===== src/rtl/arb_pkg.sv =====
// Shared types and constants for the 4-phase request arbiter.
// Latency: none (package only).
// Backpressure: none (package only).
package arb_pkg;

    // Arbitration policy selectors for the MODE parameter.
    localparam int MODE_FIXED = 0;
    localparam int MODE_RR    = 1;

    // Handshake state of the arbiter towards the next tier.
    typedef enum logic [1:0] {
        IDLE    = 2'd0,
        GRANT   = 2'd1,
        ACK     = 2'd2,
        RELEASE = 2'd3
    } arb_state_t;

    // Width of an index into n channels; never narrower than one bit.
    function automatic int addr_width(input int n);
        return (n > 1) ? $clog2(n) : 1;
    endfunction

endpackage


===== src/rtl/arb_sync.sv =====
// Multi-flop synchroniser for a bus of independent asynchronous levels.
// Latency: STAGES clk cycles from input change to q.
// Backpressure: none; every bit is resampled each cycle.
module arb_sync #(
    parameter int   WIDTH   = 1,
    parameter int   STAGES  = 2,
    parameter logic RST_VAL = 1'b0
) (
    input  logic             clk,
    input  logic             n_rst,
    input  logic [WIDTH-1:0] d,
    output logic [WIDTH-1:0] q
);

    logic [WIDTH-1:0] stage_q [STAGES];

    // Shift the asynchronous level through the flop chain; reset to the idle level.
    always_ff @(posedge clk or negedge n_rst) begin
        if (!n_rst) begin
            for (int i = 0; i < STAGES; i++) begin
                stage_q[i] <= {WIDTH{RST_VAL}};
            end
        end else begin
            stage_q[0] <= d;
            for (int i = 1; i < STAGES; i++) begin
                stage_q[i] <= stage_q[i-1];
            end
        end
    end

    assign q = stage_q[STAGES-1];

endmodule


===== src/rtl/arb_rr_n.sv =====
// N-channel 4-phase arbiter merging requests onto one upstream 4-phase link (cascadable).
// Latency: SYNC_STAGES+1 cycles from a request edge to ro when idle.
// Backpressure: one grant in flight; others wait in IDLE, stale upstream ack blocks grants.
module arb_rr_n
    import arb_pkg::*;
#(
    parameter int  N           = 12,
    parameter int  MODE        = MODE_RR,
    parameter int  SYNC_STAGES = 2,
    localparam int AW          = addr_width(N)
) (
    input  logic          clk,
    input  logic          n_rst,
    input  logic [N-1:0]  lni,
    output logic [N-1:0]  n_lno,
    output logic          ro,
    input  logic          n_ri,
    output logic [AW-1:0] addr_o
);

    logic [N-1:0]  lni_s;
    logic          n_ri_s;

    arb_state_t    state_q, state_d;
    logic [AW-1:0] ptr_q, ptr_d;
    logic [AW-1:0] addr_q, addr_d;
    logic          ro_q, ro_d;
    logic [N-1:0]  n_lno_q, n_lno_d;

    logic          win_vld;
    logic [AW-1:0] win_idx;
    logic [AW-1:0] cand_idx;
    int            cand;

    // Requests idle low, the upstream acknowledge idles high.
    arb_sync #(.WIDTH(N), .STAGES(SYNC_STAGES), .RST_VAL(1'b0)) u_sync_lni (
        .clk   (clk),
        .n_rst (n_rst),
        .d     (lni),
        .q     (lni_s)
    );

    arb_sync #(.WIDTH(1), .STAGES(SYNC_STAGES), .RST_VAL(1'b1)) u_sync_ri (
        .clk   (clk),
        .n_rst (n_rst),
        .d     (n_ri),
        .q     (n_ri_s)
    );

    // Winner search: scan upward from the rotate pointer (or from 0), wrapping at N.
    always_comb begin
        win_vld  = 1'b0;
        win_idx  = '0;
        cand     = 0;
        cand_idx = '0;
        for (int i = 0; i < N; i++) begin
            cand = (MODE == MODE_RR) ? int'(ptr_q) + i : i;
            if (cand >= N) begin
                cand = cand - N;
            end
            cand_idx = AW'(cand);
            if (!win_vld && lni_s[cand_idx]) begin
                win_vld = 1'b1;
                win_idx = cand_idx;
            end
        end
    end

    // Handshake sequencing; the winner is captured once and frozen until IDLE.
    always_comb begin
        state_d = state_q;
        ptr_d   = ptr_q;
        addr_d  = addr_q;
        case (state_q)
            IDLE: begin
                if (n_ri_s && win_vld) begin
                    state_d = GRANT;
                    addr_d  = win_idx;
                    if (MODE == MODE_RR) begin
                        ptr_d = (int'(win_idx) == N - 1) ? '0 : win_idx + AW'(1);
                    end
                end
            end
            GRANT: begin
                if (!n_ri_s) begin
                    state_d = ACK;
                end
            end
            ACK: begin
                if (!lni_s[addr_q]) begin
                    state_d = RELEASE;
                end
            end
            RELEASE: begin
                if (n_ri_s) begin
                    state_d = IDLE;
                end
            end
            default: state_d = IDLE;
        endcase
    end

    // Outputs are decoded from the next state so they change on the same edge as the FSM.
    always_comb begin
        ro_d    = (state_d == GRANT) || (state_d == ACK);
        n_lno_d = '1;
        if (state_d == ACK) begin
            n_lno_d[addr_d] = 1'b0;
        end
    end

    // State and registered outputs; reset clears everything without waiting for clk.
    always_ff @(posedge clk or negedge n_rst) begin
        if (!n_rst) begin
            state_q <= IDLE;
            ptr_q   <= '0;
            addr_q  <= '0;
            ro_q    <= 1'b0;
            n_lno_q <= '1;
        end else begin
            state_q <= state_d;
            ptr_q   <= ptr_d;
            addr_q  <= addr_d;
            ro_q    <= ro_d;
            n_lno_q <= n_lno_d;
        end
    end

    assign ro     = ro_q;
    assign n_lno  = n_lno_q;
    assign addr_o = addr_q;

endmodule


===== config.mk =====
export PLATFORM = ihp-sg13g2
export DESIGN_NAME = arb_rr_n
export DESIGN_NICKNAME = d
export VERILOG_FILES = /design/src/rtl/arb_pkg.sv /design/src/rtl/arb_sync.sv /design/src/rtl/arb_rr_n.sv
export SDC_FILE = /design/constraint.sdc
export NUM_CORES = 1
export LEC_CHECK = 0
export BUFFER_PORTS_ARGS = -buffer_cell sg13g2_buf_2
export CAP_MARGIN = 20
export CORE_MARGIN = 20
export CORE_UTILIZATION = 30
export CTS_BUF_LIST = sg13g2_buf_16
export CTS_CLUSTER_DIAMETER = 120
export CTS_CLUSTER_SIZE = 5
export DETAILED_ROUTE_END_ITERATION = 16
export MAX_ROUTING_LAYER = Metal4
export PLACE_DENSITY = 0.47
export SYNTH_ARGS = -nofsm -noshare
export SYNTH_HDL_FRONTEND = slang
export SYNTH_SLANG_ARGS = --single-unit

===== constraint.sdc =====
create_clock -name clk -period 4.8 [get_ports clk]
set_input_delay 1.44 -clock clk [delete_from_list [all_inputs] [get_ports clk]]
set_output_delay 1.44 -clock clk [all_outputs]
set_load 0.05 [all_outputs]

## Yosys cells after proc, flatten, opt, wreduce, memory -nomap -nowiden

Index checks and enable logic that the tools add are counted.

- Word-level logic and storage cells: 167
- Input port bits: 15
- Output and inout port bits: 17
- Register bits: 49

- Reductions and logical operators: 27
- Muxes and demuxes: 73
- Add/sub/neg operators: 24
- Equal/unequal tests: 6
- $lt $le $gt $ge: 27
- Bitwise logic cells: 1

Operator list:

| kind | count |
|---|---|
| two-way mux 4 bit | 27 |
| < comparator 4 x 5 -> 1 bit, second input constant | 14 |
| greater-or-equal comparator 5 x 4 -> 1 bit, second input constant | 11 |
| binary-select mux 1 bit (select 4 bit) | 13 |
| subtractor 4 bit, second input constant | 12 |
| two-way mux 1 bit | 26 |
| adder 4 x 3 -> 5 bit, second input constant | 4 |
| adder 4 x 4 -> 5 bit, second input constant | 4 |
| logical AND 1 bit | 13 |
| two-way mux 12 bit | 1 |
| NOT 12 bit | 1 |
| logical NOT 1 bit | 11 |
| adder 4 x 2 -> 5 bit, second input constant | 2 |
| two-way mux 2 bit | 4 |
| case mux 2 bit (4 select lines) | 1 |
| equality test 2 bit, second input constant | 3 |
| adder 4 x 1 -> 5 bit, second input constant | 1 |
| adder 4 x 1 -> 4 bit, second input constant | 1 |
| demux 1 bit (select 4 bit) | 1 |
| equality test 2 x 1 -> 1 bit, second input constant | 2 |
| equality test 4 bit, second input constant | 1 |
| greater-or-equal comparator 4 x 1 -> 1 bit, second input constant | 1 |
| greater-or-equal comparator 4 bit, second input constant | 1 |
| logical NOT 2 bit | 1 |
| other kinds (2) | 2 |

## Depth between registers and ports, before layout

Gate-level depths: netlist (run 1).

- Word-level depth: 47
- Depth in mapped cells: 16
- Depth with buffers taken out: 11

## Cells and area by module

A second synthesis (run 1) with hierarchy kept.

- Cells, all modules: 462
- Area, all modules: 7117.5 µm²

Modules (own cells, without submodules):

| module | area an instance (µm²) | cells each | sequential area each (µm²) | times used |
|---|---|---|---|---|
| arb_rr_n | 5742.2 | 422 | 1126.7 | 1 |
| arb_sync (u_sync_lni) | 1262.8 | 36 | 1175.7 | 1 |
| arb_sync (u_sync_ri) | 112.5 | 4 | 98.0 | 1 |

## Worst setup path after synthesis (run 1)

OpenSTA, ideal clock, no wires.

- Path type: flip-flop to flip-flop
- From: register ptr_q[1]
- To: register n_lno_q[2], in the netlist n_lno[2]
- Data required time: 4672 ps
- Cell stages (with the launch flop): 14
- Path slack: 2790 ps
- Path buffers: 3
- Period minus slack after synthesis: 2010 ps
- Setup time: 128 ps
- Data arrival time: 1882 ps
- Path through: dfrbpq_1 > buf_16 > mux2_2 > mux4_1 > nand2b_2 > a21o_1 > nor3_2 > nand3_1 > o21ai_1 > buf_2 > nand3_1 > buf_4 > or3_1 > nor3_2

- Word-level cells in the longest chain between the ends: 47
- Elaborated cells between the ends (all ways): 130
- Those cells by class: add/sub: 23; order compare: 14; eq/ne: 1; mux: 67; bitwise: 1; reduce/logical: 24

Ends and longest elaborated chain:

| item | RTL line | text |
|---|---|---|
| from (decl) | arb_rr_n.sv:25 | `logic [AW-1:0] ptr_q, ptr_d;` |
| from (signal assigned) | arb_rr_n.sv:122 | `ptr_q <= ptr_d;` |
| parallel branches: the longest is 46 deep, another holds adder 4 x 1 -> 5 bit | -- |  |
| two-way mux 12 bit * | arb_rr_n.sv:107 | `if (state_d == ACK) begin` |
| to (signal assigned) | arb_rr_n.sv:125 | `n_lno_q <= n_lno_d;` |
| to (decl) | arb_rr_n.sv:28 | `logic [N-1:0] n_lno_q, n_lno_d;` |

Every way passes the cells marked *. The select of a mux whose other input is x is not followed.
A chain may end at the register's enable or synchronous reset.

## Worst setup path after layout (run 1)

- From: register ptr_q[0]
- To: register n_lno_q[2], in the netlist n_lno[2]

The elaborated chain is that of the path after synthesis.

==> reports/results.tsv, run 1 <==
metric	value	unit
hp-class	reg2reg	
multi_input_area	3926	um^2
synth_cells	436	
pwr-share-seq	0.285	
register_area	2400	um^2
cap_violations	0	
tap_cells	0	
rsz0062_at_grt	no	
finalCoreUtilization	0.3342	
fmax	323.6	MHz
route.vias.total	3456	
synthFlopType	dfrbpq_1	
tritoncts	done	
grt_overflow_total	0	
mostFrequentLayoutCells	49 x dfrbpq_1, 46 x buf_1, 31 x buf_2	
clk_latency	0.16	ns
worstPathBufferInverterCount	5	
hold_viol	0	
synth_top_cell_by_area	dfrbpq_1	
irDropWorstVdd	3.775	mV
grt_antenna_before_repair	0	
diodes	0	
htree_num_levels	3	
critPathSlowestCell	nand3_1	
pwr-share-clk	0.168	
cts_buffers	9	
drv_fanout	0	
ios	32	
critPathMaxFanout	8	
fin_worst_skew	0.005361	ns
power.internal	0.001437	W
clock-sinks	49	
finalSetupViolations	0	
finalSetupTns	0	ns
synth.yosys.seq_area_share	0.3408	
post-cts-setup-buffer-count	0	
synth-seq-cells	49	
p_comb_frac	0.548	
drv_slew	0	
critPathMostFrequentCell	buf_1	
finalCritPeriodShare	0.6438	
num-fill-cells	1490	
grt_pass1_wl	24160	um
syn_area	7044	um^2
core	22500	um^2
power_density	315.2	nW/um^2
syn_to_final_growth	6.775	%
critPathTopFamily	simple AND/OR/NAND/NOR gates	
finalCriticalPeriod	3.090	ns
first_pass_iters	4	
cts_root_buf	buf_16	
dieArea	37340	um^2
wl_per_cell	32.21	um
avgSynthCellArea	16.15	um^2
cts_hold_buf	0	
nets	493	
setup.worst_path.end_class	flip-flop	
crit_required	4.83	ns
yosysTopAreaCellShare	0.3408	
via_per_inst	7.155	
drive_gt1_frac	0.1346	
grtUsageTotal	0.07917	
dieWidth	193.2	um
initial_utilization	0.3130	
p_sw_frac	0.3934	
grt_pass1_vias	3525	
final_common_cell	dfrbpq_1	
synth.distinct_cells	40	
worst_ep_arrival_time	3.12	ns
dpl.hpwl	12470	um
totalPowerFinal	0.002371	W
synth_area_leaders	dfrbpq_1 34%, mux4_1 8.1%, mux2_1 7.7%, o21ai_1 3.7%, buf_8 3.0%	
grt_max_degree	9	
clkTransAtPathRegs	0.02	ns
criticalPathCategory	reg2reg	
crit_chain	buf_1 -> buf_1 -> buf_1 -> buf_1 -> mux4_1 -> nand2b_2 -> a21o_1 -> nor3_2 -> buf_1 -> nand3_1 -> o21ai_1 -> nand3_1 -> or3_1 -> nor3_2	
chipHeight	193.2	um
ctsResizeCount	0	
gp_congestion	0.6442	
drt_iter0_drc	182	
status	complete, no violations	
clock_path_buffers	2	
relSlewSlack	0.8450	
rows	39	
max_slew.worst_pin.slew	0.3887	ns
numPortBuffers	31	
ant_nets	0	
yosys_warnings	1	
cellLeakagePower	970.2	nW
drt-total-wl	15560	um
route.detailed.drc	0	
synth_nets	451	
slowest_delay	0.37	ns
switchingPower	0.0009327	W
startpoint_type	flip-flop	
path summary, 6_finish.rpt:
path / startpoint / end / slack (ns) / cells past startpoint
setup / recovery: ptr_q[0]$_DFFE_PN0P_ / n_lno[2]$_DFF_PN1_ / 1.71 / 14
hold / removal: u_sync_lni.stage_q[16]$_DFF_PN0_ / u_sync_lni.q[4]$_DFF_PN0_ / 0.19 / 0
max in group asynchronous: n_rst / u_sync_lni.q[6]$_DFF_PN0_ / 2.80 / 3
hold reg to reg: u_sync_lni.stage_q[16]$_DFF_PN0_ / u_sync_lni.q[4]$_DFF_PN0_ / 0.19 / 0
min in group asynchronous: n_rst / u_sync_lni.stage_q[22]$_DFF_PN0_ / 1.51 / 1
setup reg to reg: ptr_q[0]$_DFFE_PN0P_ / n_lno[2]$_DFF_PN1_ / 1.71 / 14
flip-flops by register name, indices dropped and copies added, names as in the netlist:
| signal | count |
|---|---|
| u_sync_ri.stage_q | 1 |
| u_sync_lni.stage_q | 12 |
| addr_o | 4 |
| ro | 1 |
| u_sync_ri.q | 1 |
| state_q | 2 |
| u_sync_lni.q | 12 |
| n_lno | 12 |
| ptr_q | 4 |
stage by stage:
step	cells	hold WS, ns	instance area [um^2]	worst slack (ns)
after floorplan	436	0.1836	7044	2.790
after global placement	467	0.1844	7074	1.634
after detailed placement	467	0.1850	7074	1.710
after CTS	483	0.1915	7521	1.702
after global routing	483	0.1917	7521	1.438
final	483	0.1904	7521	1.710
cell usage after synthesis, types with 10 or more instances:
cell,number
a21o_1,11
a21oi_1,23
a221oi_1,12
a22oi_1,14
and2_1,16
and3_1,10
buf_1,12
buf_2,20
dfrbpq_1,49
inv_1,19
mux2_1,30
mux4_1,15
nand2_1,21
nand2b_1,15
nand3_1,15
nor2_1,23
nor2b_1,18
o21ai_1,29
or2_1,12
power groups by stage:
stage | registers, W | clock network, W | logic, W
global placement | 0.000680 | 0 | 0.00130
finish | 0.000675 | 0.000397 | 0.00130
floorplan | 0.000685 | 0 | 0.00105
detailed placement | 0.000679 | 0 | 0.00128
CTS | 0.000676 | 0.000404 | 0.00128
global route | 0.000682 | 0.000417 | 0.00141
cell type report:
cell class,count,share of cell area
inverters,22,0.01761
multi-input cells,319,0.5221
clock inverters,7,0.005066
flip-flops and latches,49,0.3192
clock buffers,9,0.05428
repair buffers,77,0.08179
kinds of logic (layout without fill, tap and decap cells):
family | Yosys count | after routing | share of synthesized area
DFF | 49 | 49 | 0.3408
and+or+nand+nor | 174 | 174 | 0.2409
xor gates and xnor gates | 5 | 5 | 0.01030
buffers and inverters | 68 | 115 | 0.1018
AOI/OAI and AO/OA | 92 | 92 | 0.1393
muxes | 48 | 48 | 0.1669
per-layer routing:
layer   GRT usage  wire (um)
Metal4  0.0009646        752
Metal3    0.09206       7250
Metal5          -          0
Metal2     0.1408       7554
(Power assumes the default switching activity.)
==> inputs of run 2 (changes only) <==
PLACE_DENSITY = 0.49   (was 0.47)
clock period = 2.8 ns   (was 4.8 ns; I/O delays follow)
==> run 2 against run 1 <==
  * Final cell count increased by 3.3%
  * Global-route usage rose by 0.13 points
  * Register-to-register slack lost 1.5 ns
  * Routed wire length grew 1.6%
  * Highest routed layer unchanged
  * Largest cell class unchanged
  * Count of clock-buffer cells in the layout unchanged
==> reports/results.tsv, run 2 (synthesis results as in run 1) <==
metric	value	unit
rr_startpoint	ptr_q[2]$_DFFE_PN0P_	
tap_cells	0	
route.detailed.drc	0	
ctsResizeCount	0	
gp_congestion	0.6576	
dieArea	37340	um^2
core	22500	um^2
grt_pass1_vias	3631	
max_slew.worst_pin.slew	0.3476	ns
grtUsageTotal	0.08046	
cellLeakagePower	966.0	nW
route.vias.total	3525	
min-delay-start	u_sync_lni.stage_q[21]$_DFF_PN0_	
grt_overflow_total	0	
drt_iter0_drc	200	
critPathMaxFanout	8	
setup.worst_path.end_class	flip-flop	
fmax	389.6	MHz
rsz0062_at_grt	no	
ios	32	
r2r_cells	14	
hold_viol	0	
numPortBuffers	31	
initial_utilization	0.3130	
tritoncts	done	
drive_gt1_frac	0.1483	
cap_violations	0	
finalNonFillerCells	499	
startpoint_type	flip-flop	
irDropWorstVdd	4.429	mV
nets	509	
grt_max_degree	9	
drv_fanout	0	
post-cts-setup-buffer-count	0	
cts_hold_buf	0	
placed_area	7181	um^2
finalInstanceArea	7659	um^2
dieWidth	193.2	um
htree_num_levels	3	
r2r_slack	0.23	ns
post-place-cells	480	
dpl.hpwl	12500	um
hold_path_depth	0	
place_ws	0.1495	ns
crit_required	2.83	ns
clock_path_buffers	2	
status	complete, no violations	
clk_latency	0.16	ns
drv_slew	0	
syn_to_final_growth	8.733	%
clock-sinks	49	
r2r_end	n_lno[0]$_DFF_PN1_	
fin_worst_skew	0.003819	ns
grt_pass1_wl	24670	um
rows	39	
worst_ep_arrival_time	2.60	ns
finalCriticalPeriod	2.567	ns
mostFrequentLayoutCells	53 x buf_1, 49 x dfrbpq_1, 39 x buf_2	
drt-total-wl	15810	um
finalSetupTns	0	ns
grt_antenna_before_repair	0	
worst_slack	0.2332	ns
first_pass_iters	4	
power_density	538.8	nW/um^2
hold_path_end	u_sync_lni.q[9]$_DFF_PN0_	
cts_root_buf	buf_16	
clkTransAtPathRegs	0.02	ns
finalCritPeriodShare	0.9167	
cts_buffers	9	
wl_per_cell	31.68	um
hp-class	reg2reg	
criticalPathCategory	reg2reg	
via_per_inst	7.064	
finalSetupViolations	0	
chipHeight	193.2	um
ant_nets	0	
relSlewSlack	0.8614	
final_common_cell	buf_1	
diodes	0	
run 2: cell types whose count changed in the layout (fill, tap and decap cells not counted):
cell,change
buf_2,+8
buf_1,+7
buf_4,+1
run 2: final cells by class:
class                   count  area [um^2]
fillers                  1482        14840
multi-input cells         319         3926
flip-flops and latches     49         2400
repair buffers             93        753.0
clock buffers               9        408.2
inverters                  22        132.5
clock inverters             7        38.10
run 2: worst max-delay path: stages (launching register included):
cell and delay [ns]:
dfrbpq_1 0.31, buf_1 0.20, buf_1 0.17, nor2b_1 0.16, a221oi_1 0.10, a22oi_1 0.23
a21o_1 0.20, nor3_2 0.08, buf_1 0.12, a221oi_1 0.17, a22oi_1 0.13, or2_1 0.16
a21oi_2 0.21, inv_4 0.10, nor3_2 0.09
run 2: through the flow:
| step | util | total power [W] | hold slack, ns |
|---|---|---|---|
| final | 0.3403 | 0.004127 | 0.1891 |
| after global routing | 0.3403 | 0.004360 | 0.1887 |
| after CTS | 0.3390 | 0.004102 | 0.1858 |
| after detailed placement | 0.3191 | 0.003404 | 0.1842 |
| after global placement | 0.3191 | 0.003434 | 0.1841 |
| after floorplan | - | 0.002982 | 0.1836 |
run 2: how the worst max path moves through the flow:
stage                                      to  slack [ns]                  from  cells after the start
after global placement    n_lno[10]$_DFF_PN1_        0.12  ptr_q[2]$_DFFE_PN0P_                     12
after global routing      n_lno[11]$_DFF_PN1_        0.01  ptr_q[2]$_DFFE_PN0P_                     14
final                      n_lno[0]$_DFF_PN1_        0.23  ptr_q[2]$_DFFE_PN0P_                     14
after CTS                  n_lno[0]$_DFF_PN1_        0.14  ptr_q[2]$_DFFE_PN0P_                     12
after detailed placement   n_lno[0]$_DFF_PN1_        0.15  ptr_q[2]$_DFFE_PN0P_                     12
after floorplan            n_lno[2]$_DFF_PN1_        0.79  ptr_q[1]$_DFFE_PN0P_                     13
run 2: layer usage:
metal | track usage | up-vias | wire length [um]
Metal1 | - | 1731 | -
Metal2 | 0.1391 | 1686 | 7505
Metal3 | 0.09337 | 108 | 7371
Metal4 | 0.005184 | 0 | 929
Metal5 | - | - | 0
run 2: power by group:
group	switching [W]	internal, W	total [W]
clock network	0.000213	0.000474	0.000688
registers	0.0000891	0.00108	0.00117
logic	0.00132	0.000948	0.00227
total	0.00162	0.00251	0.00413
==> inputs of run 3 (changes only) <==
GPL_TIMING_DRIVEN = 0   (was not set)
SLEW_MARGIN = 0   (was not set)
==> run 3 against run 2 <==
  * Clock skew decreased by 0.00072 ns
  * Via count increased by 3.0%
  * Combinational power increased by 15%
  * Maximum frequency decreased by 3.0%
  * Critical path type unchanged
  * Register-to-register slack got worse by 0.08 ns
  * Largest cell class unchanged
==> reports/results.tsv, run 3 (synthesis results as in run 1) <==
metric	value	unit
finalCoreUtilization	0.3644	
critPathMaxFanout	8	
clock-sinks	49	
dieWidth	193.2	um
cts_buffers	9	
nets	541	
initial_utilization	0.3130	
hold_viol	0	
finalNonFillerCells	531	
ant_nets	0	
final_common_cell	buf_2	
cts_root_buf	buf_16	
grt_pass1_vias	3652	
clk_latency	0.16	ns
dpl.hpwl	13830	um
grt_antenna_before_repair	0	
post-place-cells	507	
power_density	541.1	nW/um^2
grt_max_degree	9	
drt-total-wl	17220	um
wl_per_cell	32.42	um
fmax	377.8	MHz
chipHeight	193.2	um
irDropWorstVdd	5.951	mV
relSlewSlack	0.8694	
r2r_end	n_lno[5]$_DFF_PN1_	
drt_iter0_drc	243	
status	complete, no violations	
via_per_inst	6.840	
r2r_slack	0.15	ns
placed_area	7615	um^2
r2r_cells	18	
finalSetupViolations	0	
route.detailed.drc	0	
hp-class	reg2reg	
min-delay-start	u_sync_lni.stage_q[22]$_DFF_PN0_	
num-fill-cells	1473	
criticalPathCategory	reg2reg	
finalInstanceArea	8199	um^2
worst_ep_arrival_time	2.69	ns
tritoncts	done	
cellLeakagePower	935.1	nW
gp_congestion	0.6581	
syn_to_final_growth	16.41	%
route.vias.total	3632	
max_slew.worst_pin.slew	0.3275	ns
dieArea	37340	um^2
core	22500	um^2
grtUsageTotal	0.08795	
clkTransAtPathRegs	0.02	ns
mostFrequentLayoutCells	64 x buf_2, 48 x dfrbpq_1, 43 x buf_1	
numPortBuffers	31	
drv_slew	0	
first_pass_iters	4	
setup.worst_path.end_class	flip-flop	
holdWs	0.1897	ns
rr_startpoint	ptr_q[1]$_DFFE_PN0P_	
clock_path_buffers	2	
finalCriticalPeriod	2.647	ns
grt_overflow_total	0	
cap_violations	0	
crit_required	2.84	ns
ios	32	
drv_fanout	0	
totalPowerFinal	0.004437	W
finalCritPeriodShare	0.9454	
drive_gt1_frac	0.2316	
hold_path_end	u_sync_lni.q[10]$_DFF_PN0_	
rows	39	
htree_num_levels	3	
diodes	0	
grt_pass1_wl	26390	um
fin_worst_skew	0.003104	ns
rsz0062_at_grt	no	
tap_cells	0	
hold_path_depth	0	
startpoint_type	flip-flop	
## run 3: cell types whose count changed in the layout (fill, tap and decap cells not counted), moves of 2 or more
cell | before | now
buf_8 | 0 | 9
nor2b_1 | 18 | 15
a21oi_2 | 3 | 5
a21oi_1 | 23 | 21
buf_4 | 1 | 8
buf_1 | 53 | 43
buf_2 | 39 | 64
nor2b_2 | 0 | 3
## run 3: layout make-up
| cell class | count | area [um^2] | area share |
|---|---|---|---|
| Timing Repair Buffer | 79 | 682.2 | 0.08320 |
| Clock inverter | 7 | 38.10 | 0.004647 |
| Clock buffer | 9 | 408.2 | 0.04979 |
| Multi-Input combinational cell | 319 | 3952 | 0.4820 |
| Sequential cell | 49 | 2402 | 0.2930 |
| Buffer | 46 | 584.2 | 0.07125 |
| Inverter | 22 | 132.5 | 0.01615 |
## run 3: metal layers
metal,routed length (um),vias to the layer above,part of all wire,GRT usage
Metal2,8372,1688,0.49,0.1575
Metal3,7921,151,0.46,0.1014
Metal4,920,0,0.053,0.001085
Metal5,0,-,0,-
Metal1,-,1793,-,-
## run 3: through the flow
stage                     worst slack, ns  TNS, ns
after floorplan                    0.7903        0
after global placement             0.3260        0
after detailed placement          -0.2691   -2.937
after CTS                        0.006315        0
after global routing             0.008004        0
final                              0.1529        0
## run 3: repair_timing
action,4_1_cts,5_1_grt
resized for setup,8,16
hold buffers,0,0
setup endpoints to repair,21,21
pin swaps,1,3
setup buffers,2,6
endpoints found under the hold margin,0,0
## run 3: worst max-delay path by stage
stage	from	to	slack, ns
3_3_place_gp	ptr_q[1]$_DFFE_PN0P_	n_lno[4]$_DFF_PN1_	0.33
3_5_place_dp	ptr_q[1]$_DFFE_PN0P_	n_lno[5]$_DFF_PN1_	-0.27
4_1_cts	ptr_q[0]$_DFFE_PN0P_	n_lno[6]$_DFF_PN1_	0.006
5_1_grt	ptr_q[1]$_DFFE_PN0P_	n_lno[5]$_DFF_PN1_	0.008
2_1_floorplan	ptr_q[1]$_DFFE_PN0P_	n_lno[2]$_DFF_PN1_	0.79
6_report	ptr_q[1]$_DFFE_PN0P_	n_lno[5]$_DFF_PN1_	0.15
## run 3: report_power, final
part           switching [W]  internal, W
Combinational        0.00144      0.00117
Clock               0.000209     0.000474
Sequential         0.0000526      0.00109
Total                0.00170      0.00273
## run 3: worst max-delay path, stage by stage (launching register included)
cell and delay, ns:
dfrbpq_2 0.24, buf_16 0.10, buf_2 0.14, buf_8 0.11, buf_4 0.13, mux4_1 0.21
a22oi_1 0.13, nand2_2 0.09, buf_2 0.14, a21oi_2 0.13, nand4_1 0.14, a21o_1 0.16
nand3_1 0.05, a22oi_1 0.09, buf_2 0.13, a21oi_2 0.13, buf_8 0.11, buf_2 0.13
and3_1 0.14
